===== src/rtl/hazard_unit.sv =====
// Forwarding selects, load-use / multi-cycle-unit stall detection, and a tracker
// for one outstanding multi-cycle op that produces its writeback strobe.
module hazard_unit #(
  parameter int REG_ADDR_WIDTH = 5,
  parameter int MC_LATENCY     = 4
) (
  input  logic                      clk,
  input  logic                      rst,
  input  logic                      id_valid,
  input  logic [REG_ADDR_WIDTH-1:0] id_rs1_addr,
  input  logic [REG_ADDR_WIDTH-1:0] id_rs2_addr,
  input  logic [REG_ADDR_WIDTH-1:0] id_rd_addr,
  input  logic                      id_is_mc,
  input  logic [REG_ADDR_WIDTH-1:0] ex_rs1_addr,
  input  logic [REG_ADDR_WIDTH-1:0] ex_rs2_addr,
  input  logic [REG_ADDR_WIDTH-1:0] ex_rd_addr,
  input  logic                      ex_reg_write,
  input  logic                      ex_mem_read,
  input  logic                      ex_mc_start,
  input  logic [REG_ADDR_WIDTH-1:0] mem_rd_addr,
  input  logic                      mem_reg_write,
  input  logic [REG_ADDR_WIDTH-1:0] wb_rd_addr,
  input  logic                      wb_reg_write,
  input  logic                      mc_kill,
  output logic [1:0]                fwd_a,
  output logic [1:0]                fwd_b,
  output logic                      id_stall,
  output logic                      ex_bubble,
  output logic                      mc_busy,
  output logic                      mc_wb_valid,
  output logic [REG_ADDR_WIDTH-1:0] mc_wb_addr,
  output logic                      mc_overrun
);

  localparam int CW = $clog2(MC_LATENCY) + 1;
  // BUSY lasts MC_LATENCY-1 cycles, so the counter starts at MC_LATENCY-2.
  localparam logic [CW-1:0] CNT_LOAD = CW'(MC_LATENCY - 2);

  typedef enum logic [1:0] {
    IDLE = 2'd0,
    BUSY = 2'd1,
    WB   = 2'd2
  } mc_state_t;

  mc_state_t                 state_reg;
  logic [CW-1:0]             cnt_reg;
  logic [REG_ADDR_WIDTH-1:0] mc_wb_addr_reg;
  logic                      overrun_reg;

  logic [REG_ADDR_WIDTH-1:0] ex_rs   [2];
  logic [1:0]                fwd_sel [2];
  logic                      load_use;
  logic                      sb_hazard;
  logic                      hazard;

  function automatic logic hit(input logic [REG_ADDR_WIDTH-1:0] a,
                               input logic [REG_ADDR_WIDTH-1:0] b);
    return (a != '0) && (a == b);
  endfunction

  assign mc_busy     = (state_reg != IDLE);
  assign mc_wb_valid = (state_reg == WB) && !mc_kill;
  assign mc_wb_addr  = mc_wb_addr_reg;
  assign mc_overrun  = overrun_reg;

  assign ex_rs[0] = ex_rs1_addr;
  assign ex_rs[1] = ex_rs2_addr;

  genvar gi;
  generate
    for (gi = 0; gi < 2; gi++) begin : g_fwd
      assign fwd_sel[gi] = rst                                          ? 2'd0 :
                           (mem_reg_write && hit(ex_rs[gi], mem_rd_addr)) ? 2'd1 :
                           (wb_reg_write  && hit(ex_rs[gi], wb_rd_addr))  ? 2'd2 :
                           (mc_wb_valid   && hit(ex_rs[gi], mc_wb_addr_reg)) ? 2'd3 :
                                                                            2'd0;
    end
  endgenerate

  assign fwd_a = fwd_sel[0];
  assign fwd_b = fwd_sel[1];

  assign load_use = id_valid && ex_reg_write && (ex_mem_read || ex_mc_start) &&
                    (hit(id_rs1_addr, ex_rd_addr) || hit(id_rs2_addr, ex_rd_addr));

  // In the WB cycle the regfile is written, so dependents proceed without stalling.
  assign sb_hazard = id_valid && mc_busy && !mc_wb_valid &&
                     (hit(id_rs1_addr, mc_wb_addr_reg) || hit(id_rs2_addr, mc_wb_addr_reg) ||
                      hit(id_rd_addr, mc_wb_addr_reg) || id_is_mc);

  assign hazard    = !rst && (load_use || sb_hazard);
  assign id_stall  = hazard;
  assign ex_bubble = hazard;

  always_ff @(posedge clk) begin
    if (rst) begin
      state_reg      <= IDLE;
      cnt_reg        <= '0;
      mc_wb_addr_reg <= '0;
      overrun_reg    <= 1'b0;
    end else begin
      if (ex_mc_start && mc_busy && !mc_kill)
        overrun_reg <= 1'b1;
      if (mc_kill) begin
        state_reg <= IDLE;
      end else begin
        case (state_reg)
          IDLE: begin
            if (ex_mc_start) begin
              mc_wb_addr_reg <= ex_rd_addr;
              cnt_reg        <= CNT_LOAD;
              state_reg      <= BUSY;
            end
          end
          BUSY: begin
            if (cnt_reg == '0)
              state_reg <= WB;
            else
              cnt_reg <= cnt_reg - 1'b1;
          end
          WB:      state_reg <= IDLE;
          default: state_reg <= IDLE;
        endcase
      end
    end
  end

endmodule


===== config.mk =====
export PLATFORM = ihp-sg13g2
export DESIGN_NAME = hazard_unit
export DESIGN_NICKNAME = d
export VERILOG_FILES = /design/src/rtl/hazard_unit.sv
export SDC_FILE = /design/constraint.sdc
export NUM_CORES = 1
export LEC_CHECK = 0
export BUFFER_PORTS_ARGS = -buffer_cell sg13g2_buf_2
export CORE_MARGIN = 25
export CORE_UTILIZATION = 54
export CTS_CLUSTER_SIZE = 8
export DETAILED_ROUTE_END_ITERATION = 6
export MAX_ROUTING_LAYER = Metal4
export PLACE_DENSITY = 0.85
export SLEW_MARGIN = 5
export SYNTH_ARGS = -nofsm -noshare
export SYNTH_HDL_FRONTEND = slang
export SYNTH_SLANG_ARGS = --single-unit

===== constraint.sdc =====
create_clock -name clk -period 2.3 [get_ports clk]
set_input_delay 0.46 -clock clk [delete_from_list [all_inputs] [get_ports clk]]
set_output_delay 0.46 -clock clk [all_outputs]
set_load 0.03 [all_outputs]

===== ihp-sg13g2_excerpts/config.mk =====
# From ihp-sg13g2/config.mk (excerpt)
# The design's config.mk overrides what is set with ?=.
export DONT_USE_CELLS += \
sg13g2_lgcp_1 \
sg13g2_sighold \
sg13g2_slgcp_1 \
sg13g2_dfrbp_2
export MIN_ROUTING_LAYER    ?= Metal2
export MAX_ROUTING_LAYER    ?= Metal5

===== ihp-sg13g2_excerpts/tech.lef =====
# From ihp-sg13g2/lef/sg13g2_tech.lef (excerpt)
LAYER Metal1
  TYPE ROUTING ;
  DIRECTION HORIZONTAL ;
  PITCH 0.42 ;
  WIDTH 0.16 ;
END Metal1
LAYER Metal2
  TYPE ROUTING ;
  DIRECTION VERTICAL ;
  PITCH 0.48 ;
  WIDTH 0.20 ;
END Metal2
LAYER Metal3
  TYPE ROUTING ;
  DIRECTION HORIZONTAL ;
  PITCH 0.42 ;
  WIDTH 0.20 ;
END Metal3
LAYER Metal4
  TYPE ROUTING ;
  DIRECTION VERTICAL ;
  PITCH 0.48 ;
  WIDTH 0.20 ;
END Metal4
LAYER Metal5
  TYPE ROUTING ;
  DIRECTION HORIZONTAL ;
  PITCH 0.42 ;
  WIDTH 0.20 ;
END Metal5
# From ihp-sg13g2/lef/sg13g2_stdcell.lef (excerpt)
SITE CoreSite
  CLASS CORE ;
  SIZE 0.48 BY 3.78 ;
END CoreSite

===== ihp-sg13g2_excerpts/setRC.tcl =====
# From ihp-sg13g2/setRC.tcl (excerpt)
# kohm/um and pF/um, for estimates until the routed wires are extracted.
set_layer_rc -layer Metal2 -resistance 2.53519E-03 -capacitance 1.69121E-04
set_layer_rc -layer Metal3 -resistance 1.54329E-03 -capacitance 1.82832E-04
set_layer_rc -layer Metal4 -resistance 6.31424E-04 -capacitance 1.66454E-04
set_layer_rc -layer Metal5 -resistance 6.84051E-04 -capacitance 8.57431E-05
set_wire_rc -signal -resistance 2.07259E-03 -capacitance 1.73072E-04
set_wire_rc -clock -resistance 2.48603E-03 -capacitance 1.44812E-04

===== ihp-sg13g2_excerpts/cells.lib =====
/* Excerpt of the cell library that the flow read, with its values unchanged. Cells: for some kinds
   of gate, the type with the most instances after synthesis (run 1). It also covers part of the
   worst setup path after layout (run 1). Some of that path's arcs have their delay table, in full.
   Other cells, attributes and tables are omitted. */
/* ihp-sg13g2/lib/sg13g2_stdcell_typ_1p20V_25C.lib */
library (sg13g2_stdcell_typ_1p20V_25C) {
  delay_model : table_lookup;
  capacitive_load_unit (1,pf);
  leakage_power_unit : "1pW";
  time_unit : "1ns";
  voltage_unit : "1V";
  nom_temperature : 25;
  nom_voltage : 1.2;
  operating_conditions (sg13g2_stdcell_typ_1p20V_25C) {
    process : 1;
    temperature : 25;
    voltage : 1.2;
  }
  lu_table_template (TIMING_DELAY_7x7ds1) {
    variable_1 : input_net_transition;
    variable_2 : total_output_net_capacitance;
  }
  cell (sg13g2_buf_2) {
    area : 9.072;
    pin (X) {
      direction : "output";
      function : "A";
      max_capacitance : 0.6;
      timing () {
        related_pin : "A";
        timing_sense : positive_unate;
        timing_type : combinational;
        cell_fall (TIMING_DELAY_7x7ds1) {
          index_1 ("0.0186, 0.0966, 0.174, 0.3294, 0.6408, 1.263, 2.5074");
          index_2 ("0.001, 0.0468, 0.078, 0.1296, 0.216, 0.36, 0.6");
          values ( \
            "0.0610477, 0.122568, 0.157706, 0.215185, 0.311077, 0.470558, 0.736255", \
            "0.0973287, 0.160149, 0.195372, 0.252816, 0.348678, 0.508213, 0.773823", \
            "0.121182, 0.185907, 0.221283, 0.278717, 0.374545, 0.533945, 0.799671", \
            "0.154834, 0.224317, 0.259635, 0.317004, 0.4127, 0.572011, 0.837483", \
            "0.200369, 0.278554, 0.314848, 0.371552, 0.466412, 0.625818, 0.890958", \
            "0.25536, 0.348347, 0.386094, 0.442896, 0.537948, 0.696205, 0.961124", \
            "0.323575, 0.436744, 0.478766, 0.539276, 0.635419, 0.794093, 1.05872" \
          );
        }
      }
    }
    pin (A) {
      direction : "input";
      capacitance : 0.00261926;
    }
  }
  cell (sg13g2_dfrbpq_1) {
    area : 48.9888;
    cell_leakage_power : 510.516;
    pin (Q) {
      direction : "output";
      function : "IQ";
      max_capacitance : 0.3;
    }
    pin (CLK) {
      direction : "input";
      capacitance : 0.00276968;
    }
    pin (D) {
      direction : "input";
      capacitance : 0.00141962;
    }
    pin (RESET_B) {
      direction : "input";
      capacitance : 0.00508666;
    }
    ff (IQ,IQN) {
      clear : "RESET_B'";
      clocked_on : "CLK";
      next_state : "D";
    }
  }
  cell (sg13g2_mux2_1) {
    area : 18.144;
    cell_leakage_power : 246.339;
    pin (X) {
      direction : "output";
      function : "(!S*A0)+(S*A1)";
      max_capacitance : 0.3;
    }
    pin (A0) {
      direction : "input";
      capacitance : 0.00278055;
    }
    pin (A1) {
      direction : "input";
      capacitance : 0.00288461;
    }
    pin (S) {
      direction : "input";
      capacitance : 0.00505031;
    }
  }
  cell (sg13g2_nand4_1) {
    area : 10.8864;
    cell_leakage_power : 91.5718;
    pin (Y) {
      direction : "output";
      function : "!(A*B*C*D)";
      max_capacitance : 0.3;
    }
    pin (A) {
      direction : "input";
      capacitance : 0.00287103;
    }
    pin (B) {
      direction : "input";
      capacitance : 0.00301034;
    }
    pin (C) {
      direction : "input";
      capacitance : 0.00302907;
    }
    pin (D) {
      direction : "input";
      capacitance : 0.00299934;
    }
  }
  cell (sg13g2_nor4_1) {
    area : 10.8864;
    cell_leakage_power : 99.7618;
    pin (Y) {
      direction : "output";
      function : "!(A+B+C+D)";
      max_capacitance : 0.3;
      timing () {
        related_pin : "A";
        timing_sense : negative_unate;
        timing_type : combinational;
        cell_rise (TIMING_DELAY_7x7ds1) {
          index_1 ("0.0186, 0.0966, 0.174, 0.3294, 0.6408, 1.263, 2.5074");
          index_2 ("0.001, 0.0234, 0.039, 0.0648, 0.108, 0.18, 0.3");
          values ( \
            "0.11587, 0.382602, 0.56597, 0.868755, 1.37557, 2.22015, 3.62772", \
            "0.141161, 0.408673, 0.592505, 0.895954, 1.40331, 2.24826, 3.6561", \
            "0.158012, 0.427982, 0.612178, 0.915749, 1.42368, 2.26837, 3.67606", \
            "0.18102, 0.462158, 0.646941, 0.950795, 1.46273, 2.30383, 3.71338", \
            "0.208862, 0.519243, 0.710474, 1.01744, 1.52613, 2.37165, 3.78028", \
            "0.236476, 0.607658, 0.814623, 1.13724, 1.65633, 2.50466, 3.91235", \
            "0.267911, 0.735866, 0.97832, 1.33281, 1.88841, 2.76148, 4.1777" \
          );
        }
      }
    }
    pin (A) {
      direction : "input";
      capacitance : 0.00298675;
    }
    pin (B) {
      direction : "input";
      capacitance : 0.003003;
    }
    pin (C) {
      direction : "input";
      capacitance : 0.00297233;
    }
    pin (D) {
      direction : "input";
      capacitance : 0.00283259;
    }
  }
  cell (sg13g2_xor2_1) {
    area : 14.5152;
    cell_leakage_power : 184.817;
    pin (X) {
      direction : "output";
      function : "(A^B)";
      max_capacitance : 0.3;
    }
    pin (A) {
      direction : "input";
      capacitance : 0.00574527;
    }
    pin (B) {
      direction : "input";
      capacitance : 0.00513561;
    }
  }
}

* Cells and area after synthesis (run 1), for the excerpt's cell types
** Instances and area
- xor2_1 :: count 32, area 464.5 µm²
- nor4_1 :: count 15, area 163.3 µm²
- dfrbpq_1 :: count 11, area 538.9 µm²
- mux2_1 :: count 7, area 127.0 µm²
- nand4_1 :: count 7, area 76.2 µm²
- buf_2 :: count 1, area 9.1 µm²
- types not in the excerpt (23) :: count 85, area 967.1 µm²
- all cells :: count 158, area 2346.0 µm²

* Worst setup path after layout (run 1), arc by arc
With extracted wires. A load is pins plus wire; the timer also models wire resistance, so a delay can differ from the table's value at that load.
** Launch
- Path type :: input to output
- Arrival at the input port :: 0.4600 ns
** Arcs
- buf_2 :: pins A to X, edge in and out fall to fall, input wire delay 0.0001 ns, slew at the input 0.0002 ns, fanout 4, output load 0.0303 pF, arc delay 0.0915 ns
- xor2_1 :: pins A to X, edge in and out fall to fall, input wire delay 0.0002 ns, slew at the input 0.0577 ns, fanout 1, output load 0.0043 pF, arc delay 0.1113 ns
- nor4_1 :: pins A to Y, edge in and out fall to rise, input wire delay 0.0000 ns, slew at the input 0.0497 ns, fanout 1, output load 0.0110 pF, arc delay 0.2446 ns
- nand4_1 :: pins D to Y, edge in and out rise to fall, input wire delay 0.0002 ns, slew at the input 0.2348 ns, fanout 2, output load 0.0083 pF, arc delay 0.1997 ns
- nand2b_1 :: pins B to Y, edge in and out fall to rise, input wire delay 0.0001 ns, slew at the input 0.1340 ns, fanout 1, output load 0.0041 pF, arc delay 0.0716 ns
- a21oi_1 :: pins A2 to Y, edge in and out rise to fall, input wire delay 0.0000 ns, slew at the input 0.0525 ns, fanout 1, output load 0.0035 pF, arc delay 0.0671 ns
- buf_2 :: pins A to X, edge in and out fall to fall, input wire delay 0.0000 ns, slew at the input 0.0485 ns, fanout 1, output load 0.0337 pF, arc delay 0.1189 ns
** End of the path
- Data arrival time :: 1.3658 ns
- Data required time :: 1.8400 ns
- Path slack :: 0.4742 ns

==> flow_summary.toml, run 1 <==
[status]
status = "finished clean"

[clock_tree]
cts.root.buffer_cell = "buf_2"
tritoncts = "done"
cts_made_buffers = 3
htree_levels = 1
ctsResizeCount = 0
cts_max_path_buffers = 2
ctsHoldBuffers = 0
clk_pin_slew_ns = 0.07
clk_latency_ns = 0.17
post-cts-setup-buffers = 0
clock_sinks = 11

[synth]
synth_area_sq_mm = 0.00235
ys_ff_latch = 11
synth_area_per_cell_sq_um = 14.8
yosysSeqAreaShare_pct = 23.0
syn-instance-count = 158
synth.yosys.warnings = 1
synthDistinctLibCells = 29

[route]
wl_metal3_mm = 2.40
routed_wl_mm = 6.14
drt_iter0_markers = 107
wl_metal4_um = 129
drcViolationCount = 0
drt-pass1-iter-count = 4
post_drt_wl_per_cell_um = 26.7
wl_metal2_mm = 3.61
viasPerCell = 5.66
num_vias = 1302
ant_nets = 0

[timing]
fin_crit_ns = 1.83
drv_fanout = 0
setup_tns_ns = 0
setup_viol = 0
rsz0062_at_grt = "false"
hold_viol = 0
final-max-slew-violation-count = 0
finalCritPeriodShare_pct = 79.4
fmax_ghz = 0.548
relSlewSlack_pct = 90.6
setup_ws_ns = 0.474
tightest_slew_ns = 0.235
finClkSkew_ns = 0.00540

[floorplan]
start_util_pct = 55.9
dieHeight_um = 116
taps = 0
dieArea_sq_mm = 0.0134
ioPinCount = 64
die_w_um = 116
rows = 17
core_area_sq_mm = 0.00419

[worst_setup_path]
arrival_ns = 1.37
crit_type = "primary input to output port"
start_kind = "primary input"
crit_required_ns = 1.84
endpoint_kind = "output port"
critPathMaxFanout = 4

[global_routing]
grt_max_degree = 9
grt_pass1_wl_mm = 9.44
grt_overflow_total = 0
grt_pass1_vias = 1404
antenna_found_initial = 0
track_usage_pct = 8.57

[finish]
largest_register_ffs = 5
areaGrowthSynthToFinish_pct = 25.2
seq_area_sq_um = 539
finish.utilization_pct = 70.0
multi_input_area_sq_mm = 0.00168
fillers = 234
nNetsFinal = 281
diodes = 0
drive_gt1_share_pct = 31.3

[power_and_ir_drop]
p_leak_uw = 0.0897
p_sw_share_pct = 24.6
p_clk_share_pct = 14.1
p_seq_share_pct = 56.3
switching_power_uw = 120
combPwrFrac_pct = 29.6
ir_worst_vdd_mv = 3.10
power_density_mw_per_mm2 = 166
intPower_uw = 368

[placement]
hpwlAfterDp_mm = 5.37
port_buffers = 63
place_ws_ns = 0.498
place.gp.congestion = 0.717

[flow_run]
cap_violations = 0

[min_path]
holdCritPathClass = "flip-flop to flip-flop"
-- cells in the mapped netlist --
cell type  instances  area, sq um
xor2_1            32          464
xnor2_1           22          319
nor4_1            15          163
dfrbpq_1          11          539
a21oi_1            7         63.5
mux2_1             7          127
nand4_1            7         76.2
and2_1             6         54.4
nand3_1            6         54.4
nor2b_1            6         54.4
nand2_1            5         36.3
inv_1              3         16.3
nand2b_1           3         27.2
nand2b_2           3         43.5
nor2_1             3         21.8
o21ai_1            3         27.2
or2_1              3         27.2
buf_4              2         29.0
buf_8              2         47.2
nor4_2             2         43.5
or3_1              2         25.4
a221oi_1           1         14.5
and3_1             1         12.7
and4_1             1         14.5
buf_1              1         7.26
buf_2              1         9.07
inv_2              1         7.26
nand3b_1           1         12.7
tiehi              1         7.26
-- cells by family after synthesis --
family	synth area share, %
other	0.309
AO/OA/AOI/OAI	4.49
AND/OR/NAND/NOR	28.5
XOR/XNOR	33.4
multiplexers	5.41
flip-flops	23.0
buffers and inverters	4.95
-- per-layer routing --
layer   GRT usage (%)  share of wire (%)  vias to the layer above
Metal1              -                  -                      688
Metal2           16.9                 59                      580
Metal3           8.56                 39                       34
Metal4          0.238                2.1                        0
Metal5              -                  0                        -
-- worst max-delay path: stages --
cell,delay [ns]
buf_2,0.09
xor2_1,0.11
nor4_1,0.24
nand4_1,0.20
nand2b_1,0.07
a21oi_1,0.07
buf_2,0.12
-- placed cells by master (no fill, tap or decap) --
cell type / synthesis / final
xnor2_1: 22 / 22
nand3_1: 6 / 6
a21oi_1: 7 / 7
nand2b_1: 3 / 3
nor2_1: 3 / 3
buf_2: 1 / 66
nand3b_1: 1 / 1
mux2_1: 7 / 7
nor4_2: 2 / 2
dfrbpq_1: 11 / 11
or2_1: 3 / 3
nand4_1: 7 / 7
buf_1: 1 / 1
nand2_1: 5 / 5
nand2b_2: 3 / 3
tiehi: 1 / 11
or3_1: 2 / 2
inv_2: 1 / 1
nor4_1: 15 / 15
a221oi_1: 1 / 1
nor2b_1: 6 / 6
and4_1: 1 / 1
xor2_1: 32 / 32
and2_1: 6 / 6
and3_1: 1 / 1
o21ai_1: 3 / 3
inv_1: 3 / 4
-- layout make-up --
cell class	count	area share, %
tie cells	11	2.72
repair buffers	64	19.7
clock buffers	3	0.926
multi-input cells	136	57.3
flip-flops and latches	11	18.3
clock inverters	1	0.185
inverters	4	0.803
-- path summary, 6_finish.rpt --
check | to | slack, ns | from | cells past startpoint
max | fwd_b[0] | 0.47 | ex_rs2_addr[3] | 7
min | cnt_reg[2] | 0.28 | cnt_reg[2] | 2
max reg2reg | mc_wb_addr[3] | 1.36 | state_reg[0] | 4
min reg2reg | cnt_reg[2] | 0.28 | cnt_reg[2] | 2
-- power groups by stage --
stage | clock [uW] | combinational (uW) | sequential, uW
2_1_floorplan | 0 | 86.3 | 278
3_3_place_gp | 0 | 139 | 280
3_5_place_dp | 0 | 143 | 280
4_1_cts | 68.8 | 143 | 275
5_1_grt | 78.8 | 158 | 275
6_report | 68.9 | 145 | 275
-- through the flow --
stage	hold slack [ns]	area, sq um	std cells	total power [uW]
after floorplan	0.246	2420	168	364
after detailed placement	0.264	2900	226	423
after CTS	0.283	2940	230	487
final	0.277	2940	230	489
after global routing	0.297	2940	230	512
after global placement	0.256	2900	226	419
No activity file was read; power rests on OpenSTA's default activity.
==> inputs of run 2 (changes only) <==
- CORE_UTILIZATION: 54 -> 45
- PLACE_DENSITY: 0.85 -> 0.75
- clock period: 2.3 -> 1.6 ns (I/O delays scaled with it)
==> run 2 against run 1 <==
  * Final cell count is 1.3% higher
  * Design area grew 1.8%
  * Power grew 51%
  * Clock skew shrank 0.0013 ns
  * Clock power is 89% higher
  * Sequential cell count unchanged
  * Via count down 7.4%
  * Largest power group unchanged
  * Highest routed layer unchanged
==> flow_summary.toml, run 2 (synthesis gave the netlist of run 1 again) <==
[finish]
diodes = 0
finish.utilization_pct = 61.4
mostFrequentLayoutCell = "buf_2"
fin_cells = 233
areaGrowthSynthToFinish_pct = 27.5
nNetsFinal = 284
layout_common_cells = "buf_2 (64), xor2_1 (32), xnor2_1 (22)"
drive_gt1_share_pct = 33.9
fillers = 289
largest_register_ffs = 5

[worst_setup_path]
arrival_ns = 1.19
cpMaxStageDelayCell = "nor4_1"
start_kind = "primary input"
path_cells = "buf_2, xor2_1, nor4_1, nand4_1, nand2b_1, a21oi_1, buf_2"
crit_required_ns = 1.28
reg2reg_depth = 5
r2r-end = "cnt_reg[0]"
crit_top_cell = "buf_2"
timing.rr.start = "cnt_reg[0]"
slowest_delay_ns = 0.24
r2r_setup_slack_ns = 0.65
crit_type = "primary input to output port"
critPathMaxFanout = 4
endpoint_kind = "output port"

[min_path]
min-delay-start = "cnt_reg[2]"
holdPathEnd = "cnt_reg[2]"
whs_path_depth = 2
holdCritPathClass = "flip-flop to flip-flop"

[floorplan]
core_area_sq_mm = 0.00487
dieHeight_um = 122
taps = 0
die_w_um = 122
dieArea_sq_mm = 0.0149
rows = 18
ioPinCount = 64
start_util_pct = 48.2

[global_routing]
grt_max_degree = 9
grt_overflow_total = 0
antenna_found_initial = 0
grt_pass1_vias = 1302
track_usage_pct = 7.35
grt_pass1_wl_mm = 8.67

[route]
viasPerCell = 5.18
wl_metal2_mm = 3.23
routed_wl_mm = 6.02
drt-pass1-iter-count = 4
post_drt_wl_per_cell_um = 25.8
drt_iter0_markers = 35
drcViolationCount = 0
wl_metal4_um = 4
num_vias = 1206
wl_metal3_mm = 2.78
ant_nets = 0

[placement]
hpwlAfterDp_mm = 5.36
dp.cells = 229
place.gp.congestion = 0.715
port_buffers = 63

[power_and_ir_drop]
ir_worst_vdd_mv = 8.38
p_leak_uw = 0.129
power_uw = 738
power_density_mw_per_mm2 = 247

[clock_tree]
clk_pin_slew_ns = 0.05
cts_max_path_buffers = 2
htree_levels = 1
clock_sinks = 11
tritoncts = "done"
cts_made_buffers = 3
cts.root.buffer_cell = "buf_4"
clk_latency_ns = 0.17

[timing]
finClkSkew_ns = 0.00414
setup_tns_ns = 0
fin_crit_ns = 1.51
drv_fanout = 0
finalCritPeriodShare_pct = 94.4
rsz0062_at_grt = "true"
hold_viol = 0
setup_viol = 0
tightest_slew_ns = 0.234
hold-worst-slack_ns = 0.272
relSlewSlack_pct = 90.7
final-max-slew-violation-count = 0
fmax_ghz = 0.662

[status]
status = "finished clean"

[flow_run]
cap_violations = 0
run 2: cell count changes in the layout (fill, tap and decap cells not counted), sizes merged:
cell / previous run / this run
buf: 67 / 70
run 2: area by class of cell:
type | instances | area, sq um | share of cell area [%]
clock buffers | 3 | 43.5 | 1.46
clock inverters | 1 | 5.44 | 0.182
inverters | 4 | 23.6 | 0.789
repair buffers | 67 | 602 | 20.1
tie cells | 11 | 79.8 | 2.67
multi-input cells | 136 | 1690 | 56.4
flip-flops and latches | 11 | 548 | 18.3
run 2: where the power goes:
part	total [uW]	switching, uW	internal (uW)
clock network	130	59.5	70.8
logic	209	99.8	110
registers	399	12.1	387
run 2: routing by layer:
layer   vias to the layer above  GRT usage, %  part of all wire, %
Metal3                        4          8.60                   46
Metal1                      695             -                    -
Metal2                      507          13.1                   54
Metal5                        -             -                    0
Metal4                        0             0                0.066
run 2: what timing repair did:
item,4_1_cts,5_1_grt
pin swaps,0,2
gates resized for setup,2,5
endpoints found under the setup margin,2,4
hold buffers,0,0
setup buffers,0,0
run 2: worst max path at each step:
stage	start	to	slack (ns)
after CTS	mc_wb_addr[3]	ex_bubble	0.04
after detailed placement	id_rs1_addr[3]	ex_bubble	0.09
final	ex_rs1_addr[3]	fwd_a[0]	0.09
after floorplan	mc_wb_addr[1]	id_stall	0.006
after global placement	ex_rs2_addr[2]	fwd_b[0]	0.09
after global routing	mc_wb_addr[2]	fwd_b[0]	-0.00004
run 2: stage by stage:
step                instance area (sq um)  setup slack [ns]
floorplan                            2420           0.00566
global placement                     2930            0.0917
detailed placement                   2930            0.0927
CTS                                  2980            0.0357
global route                         2990        -0.0000447
finish                               2990            0.0894
run 2: worst max-delay path: cells and delay by family:
kind                   cells  cell delay, ns
AO/OA/AOI/OAI              1            0.07
XOR/XNOR                   1            0.10
AND/OR/NAND/NOR            3            0.50
buffers and inverters      2            0.20
==> inputs of run 3 (changes only) <==
- PLACE_DENSITY: 0.75 -> 0.76
==> run 3 against run 2 <==
  * Clock power about the same
  * Register-to-register slack about the same
  * Highest routed layer unchanged
  * Hold slack worse by 0.0027 ns
  * Largest power group unchanged
  * Routed wire length up 1.7%
  * Sequential cell count unchanged
  * Power down 0.14%
  * Final cell count up 2.1%
  * Design area up 1.6%
  * Global-route usage up 0.30 points
  * First-iteration DRC count rose to 2.8 times the previous value
==> flow_summary.toml, run 3 (synthesis gave the netlist of run 1 again) <==
[status]
status = "finished clean"

[global_routing]
track_usage_pct = 7.65
grt_max_degree = 9
antenna_found_initial = 0
grt_pass1_wl_mm = 8.96
grt_pass1_vias = 1386
grt_overflow_total = 0

[clock_tree]
cts_max_path_buffers = 2
cts_made_buffers = 3
cts.root.buffer_cell = "buf_4"
tritoncts = "done"
clk_pin_slew_ns = 0.04
htree_levels = 1
ctsHoldBuffers = 0
clock_sinks = 11
clk_latency_ns = 0.17

[floorplan]
dieHeight_um = 122
dieArea_sq_mm = 0.0149
start_util_pct = 48.2
ioPinCount = 64
core_area_sq_mm = 0.00487
die_w_um = 122
taps = 0
rows = 18

[timing]
relSlewSlack_pct = 92.6
final-max-slew-violation-count = 0
fin_crit_ns = 1.48
finalCritPeriodShare_pct = 92.4
tightest_slew_ns = 0.185
finClkSkew_ns = 0.00258
setup_viol = 0
rsz0062_at_grt = "false"
setup_tns_ns = 0
hold_viol = 0
fmax_ghz = 0.676
drv_fanout = 0

[power_and_ir_drop]
switching_power_uw = 169
combPwrFrac_pct = 28.7
p_clk_share_pct = 17.3
power_uw = 737
ir_worst_vdd_mv = 6.01
p_seq_share_pct = 53.9
p_leak_uw = 0.130
power_density_mw_per_mm2 = 243
intPower_uw = 569
p_sw_share_pct = 22.9

[finish]
drive_gt1_share_pct = 33.6
diodes = 0
largest_register_ffs = 5
areaGrowthSynthToFinish_pct = 29.5
mostFrequentLayoutCell = "buf_2"
layout_common_cells = "buf_2 (64), xor2_1 (32), xnor2_1 (22)"
nNetsFinal = 289

[worst_setup_path]
arrival_ns = 1.16
crit_type = "flip-flop to output port"
path_cells = "buf_1, xor2_1, nor4_2, nand4_1, buf_1, a21oi_1, buf_2"
r2r_setup_slack_ns = 0.64
cpMaxStageDelayCell = "dfrbpq_2"
crit_required_ns = 1.28
start_kind = "flip-flop"
slowest_delay_ns = 0.22
critPathMaxFanout = 6
endpoint_kind = "output port"
crit_top_cell = "buf_1"

[route]
post_drt_wl_per_cell_um = 25.7
num_vias = 1257
routed_wl_mm = 6.13
drt-pass1-iter-count = 4
ant_nets = 0
drcViolationCount = 0
viasPerCell = 5.28
drt_iter0_markers = 97

[flow_run]
cap_violations = 0

[placement]
port_buffers = 63
place.gp.congestion = 0.718
hpwlAfterDp_mm = 5.42

[min_path]
holdCritPathClass = "flip-flop to flip-flop"
## run 3: area by class of cell
class / count / area (sq um)
fillers: 273 / 1830
clock inverters: 1 / 5.44
inverters: 4 / 23.6
flip-flops and latches: 11 / 548
tie cells: 11 / 79.8
repair buffers: 72 / 639
clock buffers: 3 / 43.5
multi-input cells: 136 / 1700
## run 3: worst paths after layout
path / startpoint / to / cells past startpoint
hold / removal: cnt_reg[2] / cnt_reg[2] / 2
setup reg to reg: cnt_reg[0] / cnt_reg[0] / 5
hold reg to reg: cnt_reg[2] / cnt_reg[2] / 2
setup / recovery: mc_wb_addr[1] / fwd_b[1] / 7
## run 3: worst max-delay path: cells and delay by family, from the launching register on
| kind | cells | cell delay [ns] |
|---|---|---|
| buffers and inverters | 3 | 0.32 |
| AND/OR/NAND/NOR | 2 | 0.24 |
| AO/OA/AOI/OAI | 1 | 0.09 |
| flip-flops | 1 | 0.22 |
| XOR/XNOR | 1 | 0.11 |
## run 3: what timing repair did
action                                  4_1_cts  5_1_grt
endpoints found under the setup margin        1        6
setup buffers                                 0        3
resized for setup                             1        7
pin swaps                                     0        5
## run 3: per-layer routing
metal | GRT usage [%] | up-vias | routed length (um)
Metal1 | - | 703 | -
Metal2 | 13.5 | 548 | 3200
Metal3 | 9.02 | 6 | 2910
Metal4 | 0 | 0 | 7
Metal5 | - | - | 0
## run 3: power groups by stage
stage / clock [uW] / sequential (uW) / combinational (uW)
detailed placement: 0 / 401 / 208
CTS: 133 / 396 / 208
global route: 143 / 399 / 232
global placement: 0 / 401 / 206
floorplan: 0 / 399 / 124
finish: 128 / 398 / 212
## run 3: through the flow
stage          utilization [%]  std cells  worst slack, ns  hold slack, ns  area, sq um
2_1_floorplan                -        168          0.00566           0.246         2420
3_3_place_gp              60.4        231           0.0907           0.256         2940
3_5_place_dp              60.4        231           0.0982           0.263         2940
4_1_cts                   61.5        235          0.00700           0.275         2990
5_1_grt                   62.4        238           0.0107           0.288         3040
6_report                  62.4        238            0.122           0.269         3040
